===== config.mk =====
export PLATFORM = asap7
export DESIGN_NAME = rom_sequencer
export DESIGN_NICKNAME = d
export VERILOG_FILES = /design/src/rtl/ctrl_pkg.sv /design/src/rtl/rom_sequencer.sv
export SDC_FILE = /design/constraint.sdc
export NUM_CORES = 1
export LEC_CHECK = 0
export ABC_AREA = 1
export BUFFER_PORTS_ARGS = -buffer_cell BUFx2_ASAP7_75t_R
export CAP_MARGIN = 0
export CORE_AREA = 2.5 2.5 6.6 6.8
export CORNER = TC
export DETAILED_ROUTE_END_ITERATION = 6
export DIE_AREA = 0 0 9.1 9.3
export PLACE_DENSITY_LB_ADDON = 0.05
export SYNTH_ARGS = -nofsm -noshare
export SYNTH_HDL_FRONTEND = slang
export SYNTH_SLANG_ARGS = --single-unit

===== constraint.sdc =====
# times in ps, capacitances in fF
create_clock -name clk -period 215 [get_ports clk]
set_input_delay 21.5 -clock clk [delete_from_list [all_inputs] [get_ports clk]]
set_output_delay 21.5 -clock clk [all_outputs]
set_load 10 [all_outputs]

===== src/rtl/ctrl_pkg.sv =====
// Shared control-word definitions for the ALU/accumulator datapath and the
// state encoding of the ROM sequencer.
`default_nettype none

package ctrl_pkg;

  localparam logic [1:0] OP_AND = 2'b00;
  localparam logic [1:0] OP_OR  = 2'b01;
  localparam logic [1:0] OP_XOR = 2'b10;
  localparam logic [1:0] OP_ADD = 2'b11;

  localparam int ALU_SEL_HI = 3;
  localparam int ALU_SEL_LO = 2;
  localparam int MUX_SEL    = 1;
  localparam int LOAD       = 0;

  typedef enum logic [1:0] {
    ST_IDLE = 2'd0,
    ST_RUN  = 2'd1,
    ST_TAIL = 2'd2
  } seq_state_e;

endpackage : ctrl_pkg

`default_nettype wire


===== src/rtl/rom_sequencer.sv =====
// ---------------------------------------------------------------------------
// rom_sequencer : walks the control ROM from address 0 to LAST_ADDR per start
//                 request and registers each control word onto the datapath.
// Revision      : 1.0
// ---------------------------------------------------------------------------
`default_nettype none

module rom_sequencer #(
  parameter int ADDR_W    = 3,
  parameter int LAST_ADDR = 6
) (
  input  logic              clk,
  input  logic              rst,
  input  logic              start,
  input  logic              hold,
  input  logic [3:0]        rom_data,
  output logic [ADDR_W-1:0] rom_addr,
  output logic [1:0]        alu_sel,
  output logic              mux_sel,
  output logic              load,
  output logic              busy,
  output logic              done
);

  import ctrl_pkg::*;

  localparam logic [ADDR_W-1:0] LAST = ADDR_W'(LAST_ADDR);

  generate
    if (LAST_ADDR > (2 ** ADDR_W) - 1 || LAST_ADDR < 0) begin : g_last_addr_check
      $error("rom_sequencer: LAST_ADDR does not fit in ADDR_W bits");
    end
  endgenerate

  seq_state_e        state_q,    state_d;
  logic [ADDR_W-1:0] rom_addr_q, rom_addr_d;
  logic [1:0]        alu_sel_q,  alu_sel_d;
  logic              mux_sel_q,  mux_sel_d;
  logic              load_q,     load_d;
  logic              busy_q,     busy_d;
  logic              done_q,     done_d;

  always_comb begin
    state_d    = state_q;
    rom_addr_d = rom_addr_q;
    alu_sel_d  = alu_sel_q;
    mux_sel_d  = mux_sel_q;
    load_d     = load_q;

    case (state_q)
      ST_IDLE: begin
        rom_addr_d = '0;
        load_d     = 1'b0;
        if (start) begin
          state_d = ST_RUN;
        end
      end

      ST_RUN: begin
        if (hold) begin
          // Bubble: address frozen so the same word is re-fetched later.
          load_d = 1'b0;
        end else begin
          alu_sel_d = rom_data[ALU_SEL_HI:ALU_SEL_LO];
          mux_sel_d = rom_data[MUX_SEL];
          load_d    = rom_data[LOAD];
          if (rom_addr_q == LAST) begin
            state_d    = ST_TAIL;
            rom_addr_d = '0;
          end else begin
            rom_addr_d = rom_addr_q + 1'b1;
          end
        end
      end

      ST_TAIL: begin
        state_d = ST_IDLE;
        load_d  = 1'b0;
      end

      default: begin
        state_d    = ST_IDLE;
        rom_addr_d = '0;
        load_d     = 1'b0;
      end
    endcase

    // Status flags follow the next state so they line up with the outputs.
    busy_d = (state_d != ST_IDLE);
    done_d = (state_d == ST_TAIL);
  end

  always_ff @(posedge clk) begin
    if (rst) begin
      state_q    <= ST_IDLE;
      rom_addr_q <= '0;
      alu_sel_q  <= 2'b00;
      mux_sel_q  <= 1'b0;
      load_q     <= 1'b0;
      busy_q     <= 1'b0;
      done_q     <= 1'b0;
    end else begin
      state_q    <= state_d;
      rom_addr_q <= rom_addr_d;
      alu_sel_q  <= alu_sel_d;
      mux_sel_q  <= mux_sel_d;
      load_q     <= load_d;
      busy_q     <= busy_d;
      done_q     <= done_d;
    end
  end

  assign rom_addr = rom_addr_q;
  assign alu_sel  = alu_sel_q;
  assign mux_sel  = mux_sel_q;
  assign load     = load_q;
  assign busy     = busy_q;
  assign done     = done_q;

endmodule : rom_sequencer

`default_nettype wire


Word-level counts from Yosys, hierarchy flattened
Index checks and enable logic that the tools add are counted.
{"block": "op_classes", "n_addsub": 1, "n_eq_ne": 5, "muxes": 7, "bitwise_logic": 3, "n_reduce_logical": 5}
{"operator": "2-bit 2-to-1 mux", "n": 3}
{"operator": "3-bit 2-to-1 mux", "n": 2}
{"operator": "3-bit one-hot mux with 2 select lines", "n": 1}
{"operator": "2-bit == test (second input constant)", "n": 2}
{"operator": "2-bit one-hot mux with 2 select lines", "n": 1}
{"operator": "2-bit AND reduction", "n": 2}
{"operator": "3-bit by 1-bit adder with 3-bit output (second input constant)", "n": 1}
{"operator": "3-bit == test (second input constant)", "n": 1}
{"operator": "1-bit inverter", "n": 3}
{"operator": "3-bit OR reduction", "n": 1}
{"operator": "2-bit by 1-bit == test with 1-bit output (second input constant)", "n": 1}
{"operator": "2-bit logical NOT", "n": 1}
{"operator": "2-bit != test (second input constant)", "n": 1}
{"operator": "2-bit nonzero test", "n": 1}
{"block": "totals", "register_bits": 11, "output_inout_bits": 9, "wordCells": 28}

Depth between registers and ports, before layout
Gate-level depths: netlist (run 1).
{"block": "depth", "ltp_word": 5, "mapped_depth": 5, "ltp_nobuf": 5}

Worst setup path before layout (run 1)
Ideal clock, no wire load.
{"block": "synth_path", "kind": "reg2reg", "from": "register, netlist name done", "to": "register rom_addr_q[1], in the netlist rom_addr[1]", "setup_ps": 20.7, "arrival_ps": 179.7, "required_time_ps": 194.3, "path_slack_ps": 14.7, "stages_incl_launch_ff": 6, "n_path_buf": 0, "cell_sequence": "DFFHQNx1 -> INVx4 -> NOR2x1 -> AOI21x1 -> AOI21x1 -> NOR2x1"}
{"item": "end signal, assigned", "line_no": "rom_sequencer.sv:104", "rtl": "rom_addr_q <= rom_addr_d;"}
{"item": "end, declared", "line_no": "rom_sequencer.sv:36", "rtl": "logic [ADDR_W-1:0] rom_addr_q, rom_addr_d;"}

Final worst setup path (run 1)
{"block": "layout_path", "from": "register rom_addr_q[0], in the netlist rom_addr[0]", "to": "output port rom_addr[0]"}
{"item": "end, declared", "line_no": "rom_sequencer.sv:17", "rtl": "output logic [ADDR_W-1:0] rom_addr,"}
No word-level cell between the ends.

==> metrics.md, run 1 <==
| Metric | Value |
|---|---|
| # nets final | 92 |
| I/O pins | 17 |
| Final min period | roughly 200 ps |
| Mapped Cells | slightly below 60 |
| Max_cap viols | 0 |
| Grt ovf | 0 |
| Worst EP required | approximately 190 ps |
| RR Endpoint | done |
| Worst-skew pair later-pin latency | roughly 40 ps |
| Num rows | 15 |
| Most used DFF post-synth | DFFHQNx1 |
| Hold EP | state_q[0] |
| I/O Buffers | 16 |
| Fin crit share | 0.923 |
| Critical path startpoint | rom_addr[0] |
| FF-to-FF setup slack | approximately 22 ps |
| Share of post-route cells with drive strength above 1 | 0.386 |
| DRC Markers | 0 |
| Post-synth top area cell | DFFHQNx1 |
| Fillers | roughly 110 |
| Synth cell count leaders | 13 x INVx1, 10 x AOI21x1, 10 x DFFHQNx1 |
| Max Slew Vio Count | 0 |
| Clock buffer depth | 2 |
| Vias per cell | between 4 and 5 |
| Synth cell types | 14 |
| Hold Vio Cnt, Final | 0 |
| CTS tree | done |
| Root Buffer | BUFx2 |
| Unrepaired setup endpoints after global routing | false |
| Global-route wire length before repair | around 230 microns |
| Worst Hold Launch | rst |
| Final setup fails | 0 |
| Max frequency | between 5000 and 6000 MHz |
| DR iter-0 viols | 34 |
| Die footprint | between 80 and 90 sq um |
| Wire per inst | 1.25 microns |
| FF-to-FF path depth | 4 |
| Worst slew pin tran | roughly 83 ps |
| Most common cell in the synthesized netlist | INVx1 |
| Post-DP HPWL | about 120 microns |
| Yosys top cell area share | 0.401 |
| WL final | about 140 microns |
| H-tree depth | 1 |
| Core ar. | 16.4 sq um |
| Drt first pass iters | 3 |
| CP max FO | 5 |
| Gr usage total | 0.0228 |
| Crit path max-delay family | flip-flops |
| Hold Path Class | input port to flip-flop |
| Worst VDD drop | 2960 uV |
| Detail Route Antenna Nets | 0 |
| Clock slew at reported path FFs | ~21 ps |
| Sequential share of the synthesized area | 0.401 |
| Worst Hold Path Cells | 3 |
| DP Area | about 9.3 sq um |
| Starting Density | 0.444 |
| CP Class | flip-flop to primary output |
| Final Skew | 2.23 ps |
| Fin area | approximately 10 sq um |
| Synthesized Nets | between 60 and 70 |
| Num CTS Buffers | 3 |
| Total Neg Setup Slack | 0 ps |
| Detailed-route via count | about 520 |
| Post-Syn Area | 7.28 sq um |
| Ranking of synthesized cells by area | DFFHQNx1 40%, AOI21x1 16%, OAI21x1 11% |
| # clock sinks | 10 |
| Final estimated routing congestion in global placement | around 0.47 |
| #FFs+latches synth | 10 |
| Arrival time worst endpoint | ~180 ps |
| CP bufs+invs | 2 |
| Power Dens Cells | around 14000 nW/um^2 |
| Async S/R FF share, synth | 0 |
| Worst setup EP type | primary output |
| CP Launch Type | flip-flop |
| Chip height | ~9.3 microns |
| CP max stage delay | a little over 70 ps |
| Ant diodes | 0 |
| CP max-delay cell | DFFHQNx1 |
| Number of global-route vias before repair | ~540 |
| Slew Limit Headroom | 0.740 |
| P_leak | around 8.1 nW |
| Status | finished clean |
| Chip width | just over 9 microns |
| Area delta synth->final | 38.1% |
| Ys Warns | 1 |
| Syn avg cell area | between 0.1 and 0.15 sq um |
| Maximum number of pins on one net before global-route repair | 10 |
| R2r startpoint | state_q[0] |
| CP cell instances | INVx2 -> BUFx3 |
[state kept, by name, indices dropped and copies added (netlist names)]
name,count
alu_sel,2
busy,1
done,1
load,1
mux_sel,1
rom_addr,3
state_q,1
[layout by cell type (no fill, tap or decap), drive strengths merged]
cell type  synthesis  final
NOR3               1      1
OAI21              7      7
AND4               1      1
AOI21             10     10
DFFHQN            10     10
NOR2               8      8
NAND2              2      2
BUF                0     25
OA21               1      1
AND3               2      2
INV               15     15
AO21               1      1
[worst reg2reg max path: stages, from the launching register on]
cell	delay (ps)
DFFHQNx1	75
INVx4	18
NAND2x2	18
NOR2x2	31
AND4x2	42
[metal layers]
metal,GRT usage,up-vias,routed length (microns)
M5,0.0148,0,9
M4,0.0213,11,21
M3,0.0340,22,58
M2,0.0449,259,52
M1,-,232,-
M6,0,0,0
M7,0,-,0
[cell families after synthesis]
logic type,after synthesis,synth area share
AND/OR/NAND/NOR,14,0.198
flip-flops,10,0.401
AO/OA/AOI/OAI,19,0.299
buffers and inverters,15,0.102
[where the power goes]
part	internal, mW	switching [mW]	leakage, nW
clock	0.0227	0.0204	0.341
combinational	0.0110	0.0232	5.54
sequential	0.0589	0.00265	2.23
[layout make-up]
type	instances	area (sq um)	share of cell area
clock buffer	4	0.335	0.0334
inverter	15	0.758	0.0755
multi-input combinational	33	3.62	0.360
sequential	10	2.92	0.290
tap	30	0.875	0.0871
timing repair buffer	21	1.55	0.154
[stage by stage]
| stage | total power [mW] | util | setup WS, ps | hold WS [ps] | instances |
|---|---|---|---|---|---|
| after global routing | 0.143 | 0.612 | 10.1 | 6.89 | 113 |
| final | 0.139 | 0.612 | 16.5 | 7.70 | 113 |
| after global placement | 0.0965 | 0.568 | 20.5 | 38.4 | 104 |
| after detailed placement | 0.0966 | 0.568 | 18.2 | 38.5 | 104 |
| after CTS | 0.139 | 0.612 | 5.33 | 7.35 | 113 |
| after floorplan | 0.0892 | - | 14.7 | 16.2 | 58 |
[worst max-delay path by stage]
stage / end / slack [ps] / cells after the start
global route: rom_addr[0] / 10 / 2
detailed placement: done / 18 / 4
global placement: done / 20 / 4
finish: rom_addr[0] / 17 / 2
CTS: rom_addr[0] / 5 / 2
floorplan: rom_addr[1] / 15 / 5
[repair_timing]
action	CTS	global route
setup endpoints to repair	1	1
hold buffers	5	0
endpoints found under the hold margin	5	0
gates resized for setup	1	1
setup buffers	0	0
(Power assumes the default switching activity.)
==> run 2, diff against run 1 <==
- ABC_AREA: 1 -> 0
- SLEW_MARGIN: not set -> 25
==> run 2 against run 1 <==
Net effect:
- design area decreased by 11%
- sequential power decreased by 3%
- critical path depth increased by 2
- register-to-register slack got worse by 6 ps
- die area unchanged
- cell count decreased by 8.8%
- fmax decreased by 0.49%
- synthesized cell count decreased by 8.6%
- clock power decreased by 2%
- critical path type is now flip-flop to flip-flop
- count of clock-buffer cells in the layout unchanged
- largest power group unchanged
- combinational power decreased by 35%
- flip-flop and latch count unchanged
==> metrics.md, run 2 <==
| Metric | Value |
|---|---|
| Unrepaired setup endpoints after global routing | false (unchanged) |
| Worst VDD drop | 4160 uV (was 2960 uV) |
| Grt ovf | 0 (unchanged) |
| # hold bufs at CTS | 0 (was 5) |
| CP Class | flip-flop to flip-flop (was flip-flop to primary output) |
| Detail Route Antenna Nets | 0 (unchanged) |
| Maximum number of pins on one net before global-route repair | 9 (was 10) |
| Chip width | 9.10 microns (unchanged) |
| Worst setup EP type | flip-flop (was primary output) |
| Routed wl M4 | 28 microns (was 21 microns) |
| Num rows | 15 (unchanged) |
| Most common cell in the synthesized netlist | INVx1 (unchanged) |
| Post-DP HPWL | 121 microns (was 120 microns) |
| Final min period | 199 ps (was 198 ps) |
| Most used DFF post-synth | DFFHQNx1 (unchanged) |
| Synthesized Nets | 61 (was 66) |
| Number of global-route vias before repair | 474 (was 539) |
| Yosys top cell area share | 0.445 (was 0.401) |
| Post-synth top area cell | DFFHQNx1 (unchanged) |
| Clock slew at reported path FFs | 21 ps (about the same) |
| Worst-skew pair later-pin latency | 40 ps (about the same) |
| Non-Filler Instances | 103 (was 113) |
| Power Dens Cells | 14000 nW/um^2 (was 13800 nW/um^2) |
| Synth cell types | 17 (was 14) |
| Fin util | 0.542 (was 0.612) |
| Max frequency | 5010 MHz (was 5040 MHz) |
| Final Skew | 2.51 ps (was 2.23 ps) |
| PostCTS Resize Cnt | 0 (was 1) |
| CP max FO | 8 (was 5) |
| Clock buffer depth | 2 (unchanged) |
| FF-to-FF setup slack | 16 ps (was 22 ps) |
| Starting Density | 0.399 (was 0.444) |
| Final estimated routing congestion in global placement | 0.497 (was 0.475) |
| Worst slew pin tran | 75.9 ps (was 83.2 ps) |
| Setup crit end | rom_addr[0] (unchanged) |
| Die footprint | 84.6 sq um (unchanged) |
| Hold Path Class | input port to flip-flop (unchanged) |
| Ranking of synthesized cells by area | DFFHQNx1 45%, INVx1 8.0%, OA211x2 7.1% (was DFFHQNx1 40%, AOI21x1 16%, OAI21x1 11%) |
| Arrival time worst endpoint | 230 ps (was 177 ps) |
| Gr usage total | 0.0215 (was 0.0228) |
| Status | finished clean (unchanged) |
| Max_cap viols | 0 (unchanged) |
| P_leak | 7.74 nW (was 8.11 nW) |
| Max Slew Vio Count | 0 (unchanged) |
| #FFs+latches synth | 10 (unchanged) |
| DR iter-0 viols | 8 (was 34) |
| DRC Markers | 0 (unchanged) |
| Detailed-route via count | 488 (was 524) |
| I/O pins | 17 (unchanged) |
| Post-Syn Area | 6.55 sq um (was 7.28 sq um) |
| Vias per cell | 4.74 (was 4.64) |
| Slew Limit Headroom | 0.763 (was 0.740) |
| CP Launch Type | flip-flop (unchanged) |
| Total Neg Setup Slack | 0 ps (unchanged) |
| Tot Pwr | 0.124 mW (was 0.139 mW) |
| Fin area | 8.89 sq um (was 10.0 sq um) |
| Most frequent cells in the layout | 19 x BUFx2, 11 x INVx1, 10 x DFFHQNx1 (was 23 x BUFx2, 12 x INVx1, 10 x AOI21x1, 10 x DFFHQNx1) |
| # nets final | 82 (was 92) |
| Post-CTS Setup Inserts | 0 (unchanged) |
| FF-to-FF path depth | 4 (unchanged) |
| Sequential share of the synthesized area | 0.445 (was 0.401) |
| Wire per inst | 1.40 microns (was 1.25 microns) |
| Ys Warns | 1 (unchanged) |
| M3 wire length | 50 microns (was 58 microns) |
| Multi-input gate area | 2.80 sq um (was 3.62 sq um) |
| Share of post-route cells with drive strength above 1 | 0.466 (was 0.386) |
| RR Endpoint | rom_addr[0] (was done) |
| Num CTS Buffers | 3 (unchanged) |
| WL final | 144 microns (was 141 microns) |
| Number of flip-flops in the largest register | 3 (unchanged) |
| H-tree depth | 1 (unchanged) |
| Synth cell count leaders | 12 x INVx1, 10 x DFFHQNx1, 5 x NAND2x1, 5 x OR3x1, 4 x OA211x2 (was 13 x INVx1, 10 x AOI21x1, 10 x DFFHQNx1) |
| DP Area | 8.56 sq um (was 9.32 sq um) |
| Syn avg cell area | 0.124 sq um (was 0.125 sq um) |
| Area delta synth->final | 35.9% (was 38.1%) |
| Cells after DPL | 99 (was 104) |
| Final setup fails | 0 (unchanged) |
| Fin crit share | 0.928 (was 0.923) |
| Root Buffer | BUFx2 (unchanged) |
| Mapped Cells | 53 (was 58) |
| Drt first pass iters | 2 (was 3) |
| I/O Buffers | 16 (unchanged) |
| Hold Vio Cnt, Final | 0 (unchanged) |
| Commonest non-fill, non-tap cell in the layout | BUFx2 (unchanged) |
| Async S/R FF share, synth | 0 (unchanged) |
| CTS tree | done (unchanged) |
| Wl on M2 | 54 microns (was 52 microns) |
| FF+latch area | 2.92 sq um (unchanged) |
| Critical path startpoint | done (was rom_addr[0]) |
| # clock sinks | 10 (unchanged) |
| Ant diodes | 0 (unchanged) |
| Global-route wire length before repair | 224 microns (was 234 microns) |
| Worst EP required | 245 ps (was 194 ps) |
| Chip height | 9.30 microns (unchanged) |
| Core ar. | 16.4 sq um (unchanged) |
| R2r startpoint | done (was state_q[0]) |
| Fillers | 104 (was 114) |
run 2: worst min-delay path by stage:
stage          depth (start not counted)  slack [ps]  from    to
2_1_floorplan                          2          29   rst  done
3_3_place_gp                           3          47   rst  done
3_5_place_dp                           3          47   rst  done
4_1_cts                                3           1   rst  done
5_1_grt                                3         0.5   rst  done
6_report                               3           2   rst  done
run 2: report_power, final:
part / internal [mW] / switching, mW
Sequential: 0.0577 / 0.00213
Combinational: 0.00844 / 0.0137
Clock: 0.0227 / 0.0195
run 2: worst max-delay path: stages, from the launching register on:
cell      delay (ps)
DFFHQNx1          66
INVx4             13
OR3x1             57
NAND2x2           18
AND4x2            36
run 2: kinds of logic (layout without fill, tap and decap cells):
| kind of cell | after synthesis | in the layout | synth area share |
|---|---|---|---|
| and+or+nand+nor | 21 | 21 | 0.307 |
| buffers and inverters | 15 | 35 | 0.127 |
| DFF | 10 | 10 | 0.445 |
| AOI/OAI and AO/OA | 7 | 7 | 0.120 |
run 2: final cells by class:
class | count | area share
flip-flops and latches | 10 | 0.328
multi-input cells | 28 | 0.315
repair buffers | 18 | 0.151
well taps | 30 | 0.0984
inverters | 13 | 0.0705
clock buffers | 4 | 0.0377
run 2: per-layer routing:
metal / part of all wire / vias to the layer above / track usage
M1: - / 214 / -
M2: 0.38 / 236 / 0.0431
M3: 0.35 / 31 / 0.0311
M4: 0.19 / 7 / 0.0233
M5: 0.063 / 0 / 0.0110
M6: 0 / 0 / 0
M7: 0 / - / 0
run 2: stage by stage:
stage                     setup slack [ps]  hold slack [ps]
after floorplan                     0.0315             28.6
after global placement                13.8             47.4
after detailed placement              11.5             46.6
after CTS                             15.2             1.05
after global routing                  10.1            0.501
final                                 15.5             1.52
==> run 3, diff against run 2 <==
- clock period: 215 -> 170 ps (I/O delays scaled with it)
==> run 3 against run 2 <==
Net effect:
- the flow now finishes with violations (negative setup slack)
- routed wire length is 13% higher
- hold slack better by 6.0 ps
- sequential share of layout area is 5.8 points lower
- fmax up 6.3%
- register-to-register slack got worse by 33 ps
- core utilization grew 12 points
- combinational power rose by 56%
- non-clock buffer count is 14 higher
- clock skew down 0.14 ps
- largest power group unchanged
- highest routed layer unchanged
==> metrics.md, run 3 (synthesized netlist as in run 2, its figures left out) <==
| Metric | Value |
|---|---|
| H-tree depth | 1 (unchanged) |
| CP Launch Type | flip-flop (unchanged) |
| Hold Path Class | input port to flip-flop (unchanged) |
| Final Skew | 2.37 ps (was 2.51 ps) |
| Total Neg Setup Slack | -108 ps (was 0 ps) |
| CP max FO | 8 (unchanged) |
| Detailed-route via count | 566 (was 488) |
| Root Buffer | BUFx2 (unchanged) |
| Area delta synth->final | 65.7% (was 35.9%) |
| Detail Route Antenna Nets | 0 (unchanged) |
| Wire per inst | 1.38 microns (was 1.40 microns) |
| # clock sinks | 10 (unchanged) |
| Tot Pwr | 0.164 mW (was 0.124 mW) |
| Clock slew at reported path FFs | 20 ps (was 21 ps) |
| Max frequency | 5330 MHz (was 5010 MHz) |
| WL final | 162 microns (was 144 microns) |
| CTS tree | done (unchanged) |
| Commonest non-fill, non-tap cell in the layout | BUFx3 (was BUFx2) |
| Wl on M2 | 60 microns (was 54 microns) |
| Chip height | 9.30 microns (unchanged) |
| P_leak | 12.4 nW (was 7.74 nW) |
| Failing checks | negative setup slack |
| Power Dens Cells | 15100 nW/um^2 (was 14000 nW/um^2) |
| Unrepaired setup endpoints after global routing | true (was false) |
| PnR worst setup slack | -17.7 ps (was 15.5 ps) |
| Routed wl M4 | 25 microns (was 28 microns) |
| Final estimated routing congestion in global placement | 0.495 (was 0.497) |
| FF+latch area | 2.93 sq um (was 2.92 sq um) |
| Grt ovf | 0 (unchanged) |
| Max_cap viols | 0 (unchanged) |
| Starting Density | 0.399 (unchanged) |
| Share of post-route cells with drive strength above 1 | 0.609 (was 0.466) |
| Worst setup EP type | flip-flop (unchanged) |
| DR iter-0 viols | 12 (was 8) |
| Max Slew Vio Count | 0 (unchanged) |
| Worst EP required | 199 ps (was 245 ps) |
| Number of global-route vias before repair | 537 (was 474) |
| Fin util | 0.661 (was 0.542) |
| Minimum hold slack | 7.52 ps (was 1.52 ps) |
| Vias per cell | 4.84 (was 4.74) |
| I/O pins | 17 (unchanged) |
| I/O Buffers | 16 (unchanged) |
| Final setup fails | 11 (was 0) |
| Multi-input gate area | 2.93 sq um (was 2.80 sq um) |
| Final min period | 188 ps (was 199 ps) |
| Clock buffer depth | 2 (unchanged) |
| Worst-skew pair later-pin latency | 40 ps (about the same) |
| Fillers | 87 (was 104) |
| Arrival time worst endpoint | 217 ps (was 230 ps) |
| Status | finished, violations left (was finished clean) |
| # nets final | 96 (was 82) |
| Post-DP HPWL | 125 microns (was 121 microns) |
| Ant diodes | 0 (unchanged) |
| Drt first pass iters | 3 (was 2) |
| Num CTS Buffers | 3 (unchanged) |
| Chip width | 9.10 microns (unchanged) |
| Global-route wire length before repair | 253 microns (was 224 microns) |
| DRC Markers | 0 (unchanged) |
| Hold Vio Cnt, Final | 0 (unchanged) |
| CP Class | flip-flop to flip-flop (unchanged) |
| M3 wire length | 67 microns (was 50 microns) |
| Most frequent cells in the layout | 15 x BUFx3, 14 x BUFx2, 9 x INVx1, 9 x DFFHQNx1 (was 19 x BUFx2, 11 x INVx1, 10 x DFFHQNx1) |
| Maximum number of pins on one net before global-route repair | 9 (unchanged) |
| Num rows | 15 (unchanged) |
| Fin crit share | 1.10 (was 0.928) |
| Gr usage total | 0.0244 (was 0.0215) |
| Slew Limit Headroom | 0.840 (was 0.763) |
| Die footprint | 84.6 sq um (unchanged) |
| Worst slew pin tran | 51.2 ps (was 75.9 ps) |
| Core ar. | 16.4 sq um (unchanged) |
| Number of flip-flops in the largest register | 3 (unchanged) |
| Worst VDD drop | 4220 uV (was 4160 uV) |
run 3: changes by cell type in the layout (fill, tap and decap cells not counted), sizes merged:
cell,previous run,this run
BUF,22,36
run 3: critical path, stage by stage, from the launching register on:
cell and delay [ps]:
DFFHQNx1 66, INVx4 11, OR3x2 50, NAND2x2 15
AND4x2 35
run 3: worst paths after layout:
kind,depth (start not counted),from,slack [ps],to
worst min-delay path,2,rom_data[1],8,mux_sel
worst max-delay path,4,done,-18,rom_addr[0]
worst max register to register,4,done,-18,rom_addr[0]
worst min register to register,2,alu_sel[1],81,alu_sel[1]
run 3: cell type report:
class,instances,area share
tap,30,0.0806
timing repair buffer,32,0.286
multi-input combinational,28,0.270
sequential,10,0.270
inverter,13,0.0618
clock buffer,4,0.0309
run 3: per-stage QoR:
stage	cells	worst slack (ps)	area, sq um
2_1_floorplan	53	-37.8	6.60
3_3_place_gp	105	-22.5	9.13
3_5_place_dp	105	-25.1	9.13
4_1_cts	114	-18.3	10.3
5_1_grt	117	-20.9	10.8
6_report	117	-17.7	10.8
run 3: metal layers:
layer | vias to the layer above | global-route usage | share of wire
M5 | 0 | 0.0139 | 0.056
M1 | 242 | - | -
M3 | 30 | 0.0379 | 0.41
M2 | 283 | 0.0469 | 0.37
M4 | 11 | 0.0238 | 0.15
M7 | - | 0 | 0
M6 | 0 | 0 | 0
run 3: power by group:
group | internal [mW] | leakage [nW] | switching, mW
Combinational | 0.0158 | 9.75 | 0.0188
Sequential | 0.0731 | 2.28 | 0.00265
Clock | 0.0287 | 0.341 | 0.0251
run 3: timing repair:
action / in CTS / in global routing
pin swaps: 3 / 3
hold endpoints to repair: 1 / 1
cloned: 0 / 0
endpoints found under the setup margin: 11 / 15
hold buffers: 1 / 1
gates resized for setup: 13 / 7
setup buffers: 4 / 2
